**config.mk**
```make
export PLATFORM = asap7
export DESIGN_NAME = uart_led_cmd_ctrl
export DESIGN_NICKNAME = d
export VERILOG_FILES = /design/src/rtl/uart_led_cmd_ctrl.sv
export SDC_FILE = /design/constraint.sdc
export NUM_CORES = 1
export LEC_CHECK = 0
export BUFFER_PORTS_ARGS = -buffer_cell BUFx2_ASAP7_75t_R
export CAP_MARGIN = 20
export CELL_PAD_IN_SITES_DETAIL_PLACEMENT = 0
export CELL_PAD_IN_SITES_GLOBAL_PLACEMENT = 1
export CORE_ASPECT_RATIO = 1.5
export CORE_UTILIZATION = 28
export CORNER = BC
export DETAILED_ROUTE_END_ITERATION = 6
export PLACE_DENSITY = 0.64
export SLEW_MARGIN = 40
export SYNTH_ARGS = -nofsm -noshare
export SYNTH_HDL_FRONTEND = slang
export SYNTH_SLANG_ARGS = --single-unit
```
**constraint.sdc**
```tcl
# times in ps, capacitances in fF
create_clock -name clk -period 206 [get_ports clk]
set_input_delay 20.6 -clock clk [delete_from_list [all_inputs] [get_ports clk]]
set_output_delay 20.6 -clock clk [all_outputs]
set_load 0.5 [all_outputs]
```
**src/rtl/uart_led_cmd_ctrl.sv**
```systemverilog
// uart_led_cmd_ctrl: single-opcode command parser sitting between the UART RX/TX byte streams
// and the LED port. Owns the LED register; answers every command with one response byte.
// Optional blink feature (blink mask, free-running blink counter, 'B' opcode) is built only
// when UART_LED_BLINK_EN is defined.
module uart_led_cmd_ctrl #(
  parameter int unsigned LED_W     = 7,
  parameter logic [23:0] BLINK_DIV = 24'd10_000_000,
  parameter logic [15:0] TIMEOUT   = 16'd50_000
) (
  input  logic             clk,
  input  logic             rst_n,
  input  logic             rx_valid,
  input  logic [7:0]       rx_data,
  output logic [7:0]       tx_data,
  output logic             tx_valid,
  input  logic             tx_ready,
  output logic [LED_W-1:0] led_port,
  output logic             busy,
  output logic             err
);

  localparam logic [7:0] OpSet   = 8'h53;  // 'S'
  localparam logic [7:0] OpRead  = 8'h52;  // 'R'
  localparam logic [7:0] RespOk  = 8'h4B;  // 'K'
  localparam logic [7:0] RespBad = 8'h3F;  // '?'
`ifdef UART_LED_BLINK_EN
  localparam logic [7:0] OpBlink = 8'h42;  // 'B'
`endif

  typedef enum logic [1:0] {StIdle, StArg, StResp} state_e;

  state_e            state_q;
  logic [LED_W-1:0]  led_reg_q;
  logic [15:0]       timeout_cnt_q;
  logic [7:0]        tx_data_q;
  logic              tx_valid_q;
  logic              err_q;
  logic [7:0]        led_ext;
`ifdef UART_LED_BLINK_EN
  logic              op_blink_q;
  logic [LED_W-1:0]  blink_mask_q;
  logic [23:0]       blink_cnt_q;
  logic              phase_q;
`endif

  // Read-back response is the LED register zero-extended to a byte.
  assign led_ext = 8'(led_reg_q);

  // Command FSM: state, argument timeout, LED/blink registers and registered TX/err outputs.
  always_ff @(posedge clk or negedge rst_n) begin
    if (!rst_n) begin
      state_q       <= StIdle;
      led_reg_q     <= '0;
      timeout_cnt_q <= '0;
      tx_data_q     <= 8'h00;
      tx_valid_q    <= 1'b0;
      err_q         <= 1'b0;
`ifdef UART_LED_BLINK_EN
      op_blink_q    <= 1'b0;
      blink_mask_q  <= '0;
`endif
    end else begin
      err_q <= 1'b0;
      unique case (state_q)
        StIdle: begin
          if (rx_valid) begin
            if (rx_data == OpSet) begin
              state_q       <= StArg;
              timeout_cnt_q <= '0;
`ifdef UART_LED_BLINK_EN
              op_blink_q    <= 1'b0;
            end else if (rx_data == OpBlink) begin
              state_q       <= StArg;
              timeout_cnt_q <= '0;
              op_blink_q    <= 1'b1;
`endif
            end else if (rx_data == OpRead) begin
              state_q    <= StResp;
              tx_valid_q <= 1'b1;
              tx_data_q  <= led_ext;
            end else begin
              state_q    <= StResp;
              tx_valid_q <= 1'b1;
              tx_data_q  <= RespBad;
              err_q      <= 1'b1;
            end
          end
        end
        StArg: begin
          // An argument arriving on the timeout cycle still wins.
          if (rx_valid) begin
`ifdef UART_LED_BLINK_EN
            if (op_blink_q) blink_mask_q <= rx_data[LED_W-1:0];
            else            led_reg_q    <= rx_data[LED_W-1:0];
`else
            led_reg_q <= rx_data[LED_W-1:0];
`endif
            state_q    <= StResp;
            tx_valid_q <= 1'b1;
            tx_data_q  <= RespOk;
          end else if (timeout_cnt_q == TIMEOUT - 16'd1) begin
            state_q <= StIdle;
            err_q   <= 1'b1;
          end else begin
            timeout_cnt_q <= timeout_cnt_q + 16'd1;
          end
        end
        StResp: begin
          // Bytes arriving while a response is pending are dropped and flagged.
          if (rx_valid) err_q <= 1'b1;
          if (tx_ready) begin
            state_q    <= StIdle;
            tx_valid_q <= 1'b0;
          end
        end
        default: state_q <= StIdle;
      endcase
    end
  end

`ifdef UART_LED_BLINK_EN
  // Free-running blink divider; phase flips each time the counter wraps.
  always_ff @(posedge clk or negedge rst_n) begin
    if (!rst_n) begin
      blink_cnt_q <= '0;
      phase_q     <= 1'b0;
    end else if (blink_cnt_q == BLINK_DIV - 24'd1) begin
      blink_cnt_q <= '0;
      phase_q     <= ~phase_q;
    end else begin
      blink_cnt_q <= blink_cnt_q + 24'd1;
    end
  end

  assign led_port = led_reg_q ^ (blink_mask_q & {LED_W{phase_q}});
`else
  logic unused_blink_div;
  assign unused_blink_div = ^BLINK_DIV;
  assign led_port = led_reg_q;
`endif

  assign tx_data  = tx_data_q;
  assign tx_valid = tx_valid_q;
  assign err      = err_q;
  assign busy     = (state_q != StIdle);

endmodule
```
==> out/qor.txt, run 1 <==
overall power: 500 uW
DR WL/cell: 1.51 um
CTS tree: built
CTS sink cnt: 34
slowest CP cell: DFFASRHQNx1
clock-pin slew on the worst setup and hold paths: 18 ps
CP required: 235 ps
dpl cell area: 35.0 um2
Horiz. Die Dim: 10.2 um
static leakage: 20.1 nW
number of I/O pins: 30
TritonRoute pass-1 iters: 2
Rows: 45
Worst EP arrival: 227 ps
CP Buf/Inv Count: 1
unique cell type count in the Yosys netlist: 33
worst skew pair latency: 42 ps
Final Max Slew Viols: 0
unrepaired setup endpoints after global routing: no
Rel. slew slack: 64.1%
die area: 145 um2
flip-flop and latch area: 12.9 um2
dpl hpwl: 443 um
# H-tree levels: 2
Synth Area per Inst: 0.138 um2
Post-route DRC: 0
via/cell ratio: 5.45
post-synth top area share: 46.0%
area leader, netlist: DFFASRHQNx1
final period utilization: 96.1%
CTS buffer count: 5
worst hold slack: 2.30 ps
setup TNS: 0 ps
die height: 14.2 um
max cap viols: 0
placed cells: 363
GRT Total Usage: 5.23%
Least-Margin Pin Slew: 115 ps
largest cells by area after synthesis: DFFASRHQNx1, AO21x1, INVx1, NOR2x1, AND3x1
cells after synthesis: 203
Synth Warn #: 1
share of post-route cells with drive strength above 1: 30.9%
power per cell area: 13700 nW/um2
Critical Path Start Type: flip-flop
Core Area: 98.4 um2
largest net degree at the start of global routing: 35
Fill cells: 536
Setup Buffers After CTS: 0
port buffer count: 28
Hold Path Class: in2reg
peak supply drop: 3.45 mV
status: finished clean
multi-input logic area: 12.9 um2
post-route worst setup slack: 8.06 ps
Ant. Diodes: 0
Max clock buf depth: 2
Final Instance Count excl. Fillers: 381
dpl ws: 10.5 ps
fin area: 36.5 um2
CP Capture Type: flip-flop
CP top delay family: simple AND/OR/NAND/NOR gates
first-pass GRT wire length: 931 um
Post-Syn Area: 28.0 um2
f_max: 5050 MHz
Vias: 2075
Cell Chain, Critical Path: OR4x2 > OR5x1 > OAI21x1 > BUFx6f > AO32x1 > OA21x2
Initial Util: 28.4%
routability cong.: 0.544
wirelength, routed: 576 um
Clock Tree Root: BUFx4
CP peak stage delay: 44 ps
DRT iter0 DRCs: 28
fin crit period: 198 ps
synthesized flop and latch total: 34
Final Setup Violations: 0
fin nets: 302
Worst Clk Skew: 2.62 ps
FFs w/ async S/R, synth: 100%
final core utilization: 37.1%
post-synthesis sequential area ratio: 46.0%
Main synth FF type: DFFASRHQNx1
crit path kind: reg2reg
Antenna Nets Post-Route: 0
crit-path max FO: 11
Syn-to-layout area delta: 30.5%
GR Overflow Total: 0
final hold violation count: 0
number of global-route vias before repair: 2026
[logic make-up after synthesis]
logic type	share of synthesized area [%]
other cells	0.313
simple gates	22.3
flops	46.0
compound gates	23.5
buf+inv	7.76
[power breakdown]
group	switching (mW)	internal, mW	leakage, nW	total [mW]
Sequential	0.0114	0.218	4.07	0.230
Combinational	0.0540	0.0503	15.5	0.104
Clock	0.0984	0.0673	0.560	0.166
Total	0.164	0.336	20.1	0.500
[cell type report]
type	count	area share (%)
Multi-Input combinational cell	125	35.2
Clock inverter	3	0.678
Tap cell	90	7.18
Clock buffer	5	1.40
Tie cell	35	4.19
Timing Repair Buffer	55	12.0
Inverter	34	4.11
Sequential cell	34	35.3
[path summary, 6_finish.rpt]
check                                              from                             to  slack [ps]  cells past startpoint
min reg2reg                      tx_data[1]$_DFFE_PN0P_         tx_data[1]$_DFFE_PN0P_          39                      1
min in group asynchronous                         rst_n  timeout_cnt_q[11]$_DFFE_PN0P_           5                      2
max in group asynchronous                         rst_n         tx_data[2]$_DFFE_PN0P_         175                      2
min                                          rx_data[6]        led_port[6]$_DFFE_PN0P_           2                      3
max reg2reg                timeout_cnt_q[3]$_DFFE_PN0P_   timeout_cnt_q[5]$_DFFE_PN0P_           8                      6
max                        timeout_cnt_q[3]$_DFFE_PN0P_   timeout_cnt_q[5]$_DFFE_PN0P_           8                      6
[cell usage in the layout (no fill, tap or decap)]
cell type     n
INVx3         2
OR5x1         4
OR2x2         4
NOR3x1        1
AO32x1        2
AO221x2       1
INVx2         1
OAI21x1       7
AO221x1       4
NAND2x1       8
AO21x1       20
NOR2x1       15
INVx1        33
AND5x1        1
AND2x2        5
DFFASRHQNx1  34
BUFx6f        2
BUFx4         5
AOI211x1      3
AND2x4        1
OA211x2       1
BUFx3        15
OA21x2       11
AND3x1       13
AND4x1        2
OR4x1         4
OR4x2         1
BUFx2        38
AOI22x1       4
NAND3x1       1
AOI21x1       6
INVx5         1
TIELOx1       1
TIEHIx1      34
OR3x2         2
OR3x1         4
[layer usage]
layer / GRT usage, % / up-vias / wire length [um]
M7: 0 / - / 0
M3: 12.1 / 61 / 325
M5: 1.73 / 0 / 14
M6: 0 / 0 / 0
M1: - / 834 / -
M4: 1.90 / 16 / 29
M2: 9.46 / 1164 / 206
[tightest hold or removal path, delay by kind of cell]
kind	cells	cell delay, ps
AO/OA/AOI/OAI	1	14
buffers and inverters	2	23
[sequential cells by signal (all words and copies together) (netlist names)]
register,cells
state_q,2
tx_valid,1
err,1
tx_data,7
timeout_cnt_q,16
led_port,7
[timing repair]
item                                   CTS  global route
setup endpoints to repair                0             1
hold buffers                            10             0
endpoints found under the hold margin   29             0
resized for setup                        0             1
[cells in the mapped netlist (2+ instances only)]
library cell / number
AND4x1: 2
AO21x1: 20
OA21x2: 11
AO32x1: 2
OR2x2: 4
NAND2x1: 8
OR3x1: 5
DFFASRHQNx1: 34
NOR2x1: 15
AOI211x1: 3
OAI21x1: 7
OR4x1: 4
OR5x1: 4
AOI22x1: 4
AO221x1: 4
AOI21x1: 6
INVx1: 33
AND2x2: 5
BUFx2: 6
AND3x1: 13
No activity file was read; power rests on OpenSTA's default activity.
==> inputs of run 2 (changes only) <==
--- a/config.mk
+++ b/config.mk
@@ -13,7 +13,8 @@
 export CORE_UTILIZATION = 28
 export CORNER = BC
 export DETAILED_ROUTE_END_ITERATION = 6
-export PLACE_DENSITY = 0.64
+export GPL_TIMING_DRIVEN = 0
+export PLACE_DENSITY = 0.62
 export SLEW_MARGIN = 40
 export SYNTH_ARGS = -nofsm -noshare
 export SYNTH_HDL_FRONTEND = slang
==> constraint.sdc (replaced) <==
# times in ps, capacitances in fF
create_clock -name clk -period 220 [get_ports clk]
set_input_delay 22 -clock clk [delete_from_list [all_inputs] [get_ports clk]]
set_output_delay 22 -clock clk [all_outputs]
set_load 0.5 [all_outputs]
==> out/qor.txt, run 2 (synthesis results as in run 1) <==
status: finished with violations
failing checks: hold timing
crit-path max FO: 6
Post-route DRC: 0
Reg-to-Reg End: timeout_cnt_q[5]$_DFFE_PN0P_
die height: 14.2 um
CP peak stage delay: 56 ps
Critical Path Start: timeout_cnt_q[1]$_DFFE_PN0P_
CTS sink cnt: 34
static leakage: 20.3 nW
commonest non-fill, non-tap cell in the layout: BUFx2
Max clock buf depth: 2
via/cell ratio: 5.51
Cell Chain, Critical Path: OR4x2 > OR5x1 > OAI21x1 > BUFx6f > AO32x1 > OA21x2
Ant. Diodes: 0
peak supply drop: 3.38 mV
TritonRoute pass-1 iters: 2
crit path kind: reg2reg
Setup crit end: timeout_cnt_q[5]$_DFFE_PN0P_
Initial Util: 28.4%
routability cong.: 0.546
dpl cell area: 34.1 um2
Syn-to-layout area delta: 30.5%
port buffer count: 28
unrepaired setup endpoints after global routing: no
Reg2Reg Depth: 6
# H-tree levels: 2
worst hold slack: -0.321 ps
share of post-route cells with drive strength above 1: 30.3%
Biggest register: timeout_cnt_q
Final Instance Count excl. Fillers: 380
Critical Path Start Type: flip-flop
die area: 145 um2
Hold Path Class: in2async
Antenna Nets Post-Route: 0
CTS buffer count: 5
reg-to-reg slack, setup: 5 ps
CTS tree: built
first-pass GRT wire length: 970 um
CP Capture Type: flip-flop
Horiz. Die Dim: 10.2 um
DRT iter0 DRCs: 30
Reg-to-Reg Start: timeout_cnt_q[1]$_DFFE_PN0P_
Clock Tree Root: BUFx4
Final Max Slew Viols: 0
max reg flops: 16
GR Overflow Total: 0
Least-Margin Pin Slew: 112 ps
Vias: 2095
max cap viols: 0
CP top delay family: simple AND/OR/NAND/NOR gates
Rows: 45
wirelength, routed: 603 um
final period utilization: 97.6%
Fill cells: 528
clock-pin slew on the worst setup and hold paths: 16 ps
DR WL/cell: 1.59 um
setup TNS: 0 ps
worst skew pair latency: 42 ps
CP Buf/Inv Count: 1
number of global-route vias before repair: 2039
Worst EP arrival: 244 ps
number of I/O pins: 30
f_max: 4660 MHz
GRT Total Usage: 5.50%
Worst Clk Skew: 2.38 ps
dpl hpwl: 442 um
largest net degree at the start of global routing: 35
Core Area: 98.4 um2
slowest CP cell: DFFASRHQNx1
Final Setup Violations: 0
fin crit period: 215 ps
Rel. slew slack: 65.0%
power per cell area: 13300 nW/um2
fin nets: 301
placed cells: 354
commonest cells after routing, fill and taps aside: BUFx2, DFFASRHQNx1, TIEHIx1
fin area: 36.5 um2
final hold violation count: 1
CP required: 250 ps
Worst path depth: 6
-- run 2: worst min-delay path by stage --
stage	start	endpoint	slack [ps]	cells after the start
finish	rst_n	timeout_cnt_q[15]$_DFFE_PN0P_	-0.3	1
global route	rst_n	timeout_cnt_q[14]$_DFFE_PN0P_	0.8	1
CTS	rst_n	led_port[6]$_DFFE_PN0P_	1	1
detailed placement	rx_data[6]	led_port[6]$_DFFE_PN0P_	38	2
global placement	rx_data[6]	led_port[6]$_DFFE_PN0P_	38	2
floorplan	rst_n	err$_DFF_PN0_	5	0
-- run 2: per-layer routing --
layer  share of wire, %  routed length [um]  track usage, %
M7                    0                   0               0
M6                    0                   0               0
M5                  2.5                  15            1.84
M4                  5.0                  30            1.95
M3                   55                 329            12.2
M2                   38                 229            10.6
-- run 2: stage by stage --
| step | util (%) | hold WS [ps] | power [mW] | setup WS [ps] |
|---|---|---|---|---|
| 2_1_floorplan | - | 5.10 | 0.278 | 3.21 |
| 3_3_place_gp | 34.7 | 37.8 | 0.307 | -9.61 |
| 3_5_place_dp | 34.7 | 38.4 | 0.308 | -9.97 |
| 4_1_cts | 36.9 | 1.04 | 0.490 | -1.81 |
| 5_1_grt | 37.1 | 0.830 | 0.504 | 0.0117 |
| 6_report | 37.1 | -0.321 | 0.486 | 5.25 |
-- run 2: power breakdown --
| group | switching (mW) | total [mW] | internal (mW) |
|---|---|---|---|
| clock | 0.0861 | 0.180 | 0.0944 |
| combinational | 0.0473 | 0.0883 | 0.0410 |
| sequential | 0.0127 | 0.218 | 0.205 |
| total | 0.146 | 0.486 | 0.340 |
-- run 2: area by class of cell --
type	count	area, um2	share of cell area, %
tie cells	35	1.53	4.19
well taps	90	2.62	7.18
clock inverters	1	0.102	0.279
repair buffers	46	3.48	9.54
multi-input cells	125	12.8	35.2
inverters	34	1.52	4.15
flip-flops and latches	34	12.9	35.3
clock buffers	7	0.816	2.23
plain buffers	8	0.729	2.00
-- run 2: timing repair --
item	CTS	global route
hold endpoints to repair	10	0
pin swaps	4	2
setup endpoints to repair	9	13
hold buffers	9	0
resized for setup	2	0
setup buffers	6	3
==> inputs of run 3 (changes only) <==
--- a/config.mk
+++ b/config.mk
@@ -5,7 +5,7 @@
 export SDC_FILE = /design/constraint.sdc
 export NUM_CORES = 1
 export LEC_CHECK = 0
-export BUFFER_PORTS_ARGS = -buffer_cell BUFx2_ASAP7_75t_R
+export BUFFER_PORTS_ARGS = -buffer_cell BUFx4_ASAP7_75t_R
 export CAP_MARGIN = 20
 export CELL_PAD_IN_SITES_DETAIL_PLACEMENT = 0
 export CELL_PAD_IN_SITES_GLOBAL_PLACEMENT = 1
==> out/qor.txt, run 3 (synthesis results as in run 1) <==
fin area: 37.1 um2
Least-Margin Pin Slew: 65.1 ps
commonest cells after routing, fill and taps aside: DFFASRHQNx1, TIEHIx1, INVx1, BUFx4, AO21x1
Setup crit end: timeout_cnt_q[5]$_DFFE_PN0P_
Fill cells: 532
Worst Clk Skew: 2.47 ps
fin nets: 301
via/cell ratio: 5.57
max cap viols: 0
peak supply drop: 2.62 mV
die area: 145 um2
Worst EP arrival: 243 ps
final period utilization: 97.8%
slowest CP cell: DFFASRHQNx1
worst hold slack: 2.94 ps
power per cell area: 12600 nW/um2
flip-flop and latch area: 12.9 um2
Final Setup Violations: 0
clock-pin slew on the worst setup and hold paths: 16 ps
Vias: 2115
TritonRoute pass-1 iters: 4
CP Capture Type: flip-flop
unrepaired setup endpoints after global routing: no
static leakage: 21.3 nW
Core Area: 98.4 um2
dpl cell area: 34.9 um2
CTS tree: built
share of post-route cells with drive strength above 1: 30.3%
# H-tree levels: 2
CP required: 248 ps
GR Overflow Total: 0
CTS sink cnt: 34
reg-to-reg slack, setup: 5 ps
Reg2Reg Depth: 6
multi-input logic area: 12.8 um2
die height: 14.2 um
Critical Path Start Type: flip-flop
dpl hpwl: 442 um
Hold Path Class: in2async
Final Max Slew Viols: 0
Reg-to-Reg End: timeout_cnt_q[5]$_DFFE_PN0P_
Ant. Diodes: 0
GRT Total Usage: 5.56%
status: finished clean
CTS buffer count: 5
Clock Tree Root: BUFx4
crit path kind: reg2reg
M3 Wirelength: 340 um
Biggest register: timeout_cnt_q
number of I/O pins: 30
final hold violation count: 0
CP peak stage delay: 45 ps
f_max: 4650 MHz
largest net degree at the start of global routing: 35
max reg flops: 16
Cell Chain, Critical Path: OR4x2 > OR5x1 > OAI21x1 > BUFx4f > AO32x1 > OA21x2
CP top delay family: simple AND/OR/NAND/NOR gates
Horiz. Die Dim: 10.2 um
routability cong.: 0.539
Antenna Nets Post-Route: 0
first-pass GRT wire length: 994 um
Reg-to-Reg Start: timeout_cnt_q[1]$_DFFE_PN0P_
Worst path depth: 6
M2 Wirelength: 215 um
DR WL/cell: 1.59 um
M4 Wirelength: 32 um
Critical Path Start: timeout_cnt_q[1]$_DFFE_PN0P_
CP Buf/Inv Count: 1
port buffer count: 28
Syn-to-layout area delta: 32.6%
wirelength, routed: 604 um
number of global-route vias before repair: 2100
Initial Util: 28.4%
Post-route DRC: 0
Max clock buf depth: 2
fin crit period: 215 ps
DRT iter0 DRCs: 25
worst skew pair latency: 42 ps
Rel. slew slack: 79.6%
Rows: 45
crit-path max FO: 10
-- run 3: how the worst min path moves through the flow --
stage | to | cells past startpoint | start
CTS | timeout_cnt_q[14]$_DFFE_PN0P_ | 2 | rst_n
finish | timeout_cnt_q[14]$_DFFE_PN0P_ | 2 | rst_n
global placement | timeout_cnt_q[15]$_DFFE_PN0P_ | 1 | rst_n
detailed placement | timeout_cnt_q[14]$_DFFE_PN0P_ | 1 | rst_n
global route | err$_DFF_PN0_ | 2 | rx_valid
floorplan | err$_DFF_PN0_ | 0 | rst_n
-- run 3: what timing repair did --
item	in CTS	in global routing
gates cloned	0	0
endpoints found under the setup margin	8	2
gates resized for setup	0	1
pin swaps	0	3
hold endpoints to repair	42	0
setup buffers	4	5
hold buffers	9	0
-- run 3: per-layer routing --
metal  vias to the layer above  share of wire (%)  track usage [%]
M5                           0                2.5             1.78
M4                          16                5.3             1.95
M3                          73                 56             12.6
M6                           0                  0                0
M2                        1194                 36             10.5
M1                         832                  -                -
M7                           -                  0                0
-- run 3: stage by stage --
stage	setup TNS, ps	worst slack (ps)	instances	power (mW)	util, %
floorplan	0	3.21	236	0.278	-
global placement	-21.2	-10.1	354	0.317	35.5
detailed placement	-22.0	-10.4	354	0.317	35.5
CTS	0	2.88	375	0.471	37.2
global route	0	0.495	380	0.485	37.7
finish	0	4.88	380	0.468	37.7
-- run 3: power by group --
| part | switching, mW | internal (mW) | leakage [nW] |
|---|---|---|---|
| Clock | 0.0813 | 0.0683 | 0.516 |
| Combinational | 0.0495 | 0.0529 | 16.7 |
| Sequential | 0.0110 | 0.205 | 4.07 |
| Total | 0.142 | 0.326 | 21.3 |
-- run 3: final cells by class --
cell class              instances  area share, %
clock inverters                 1          0.196
multi-input cells             125           34.6
plain buffers                   8           1.89
flip-flops and latches         34           34.7
well taps                      90           7.07
inverters                      34           4.05
tie cells                      35           4.12
clock buffers                   7           1.77
repair buffers                 46           11.6
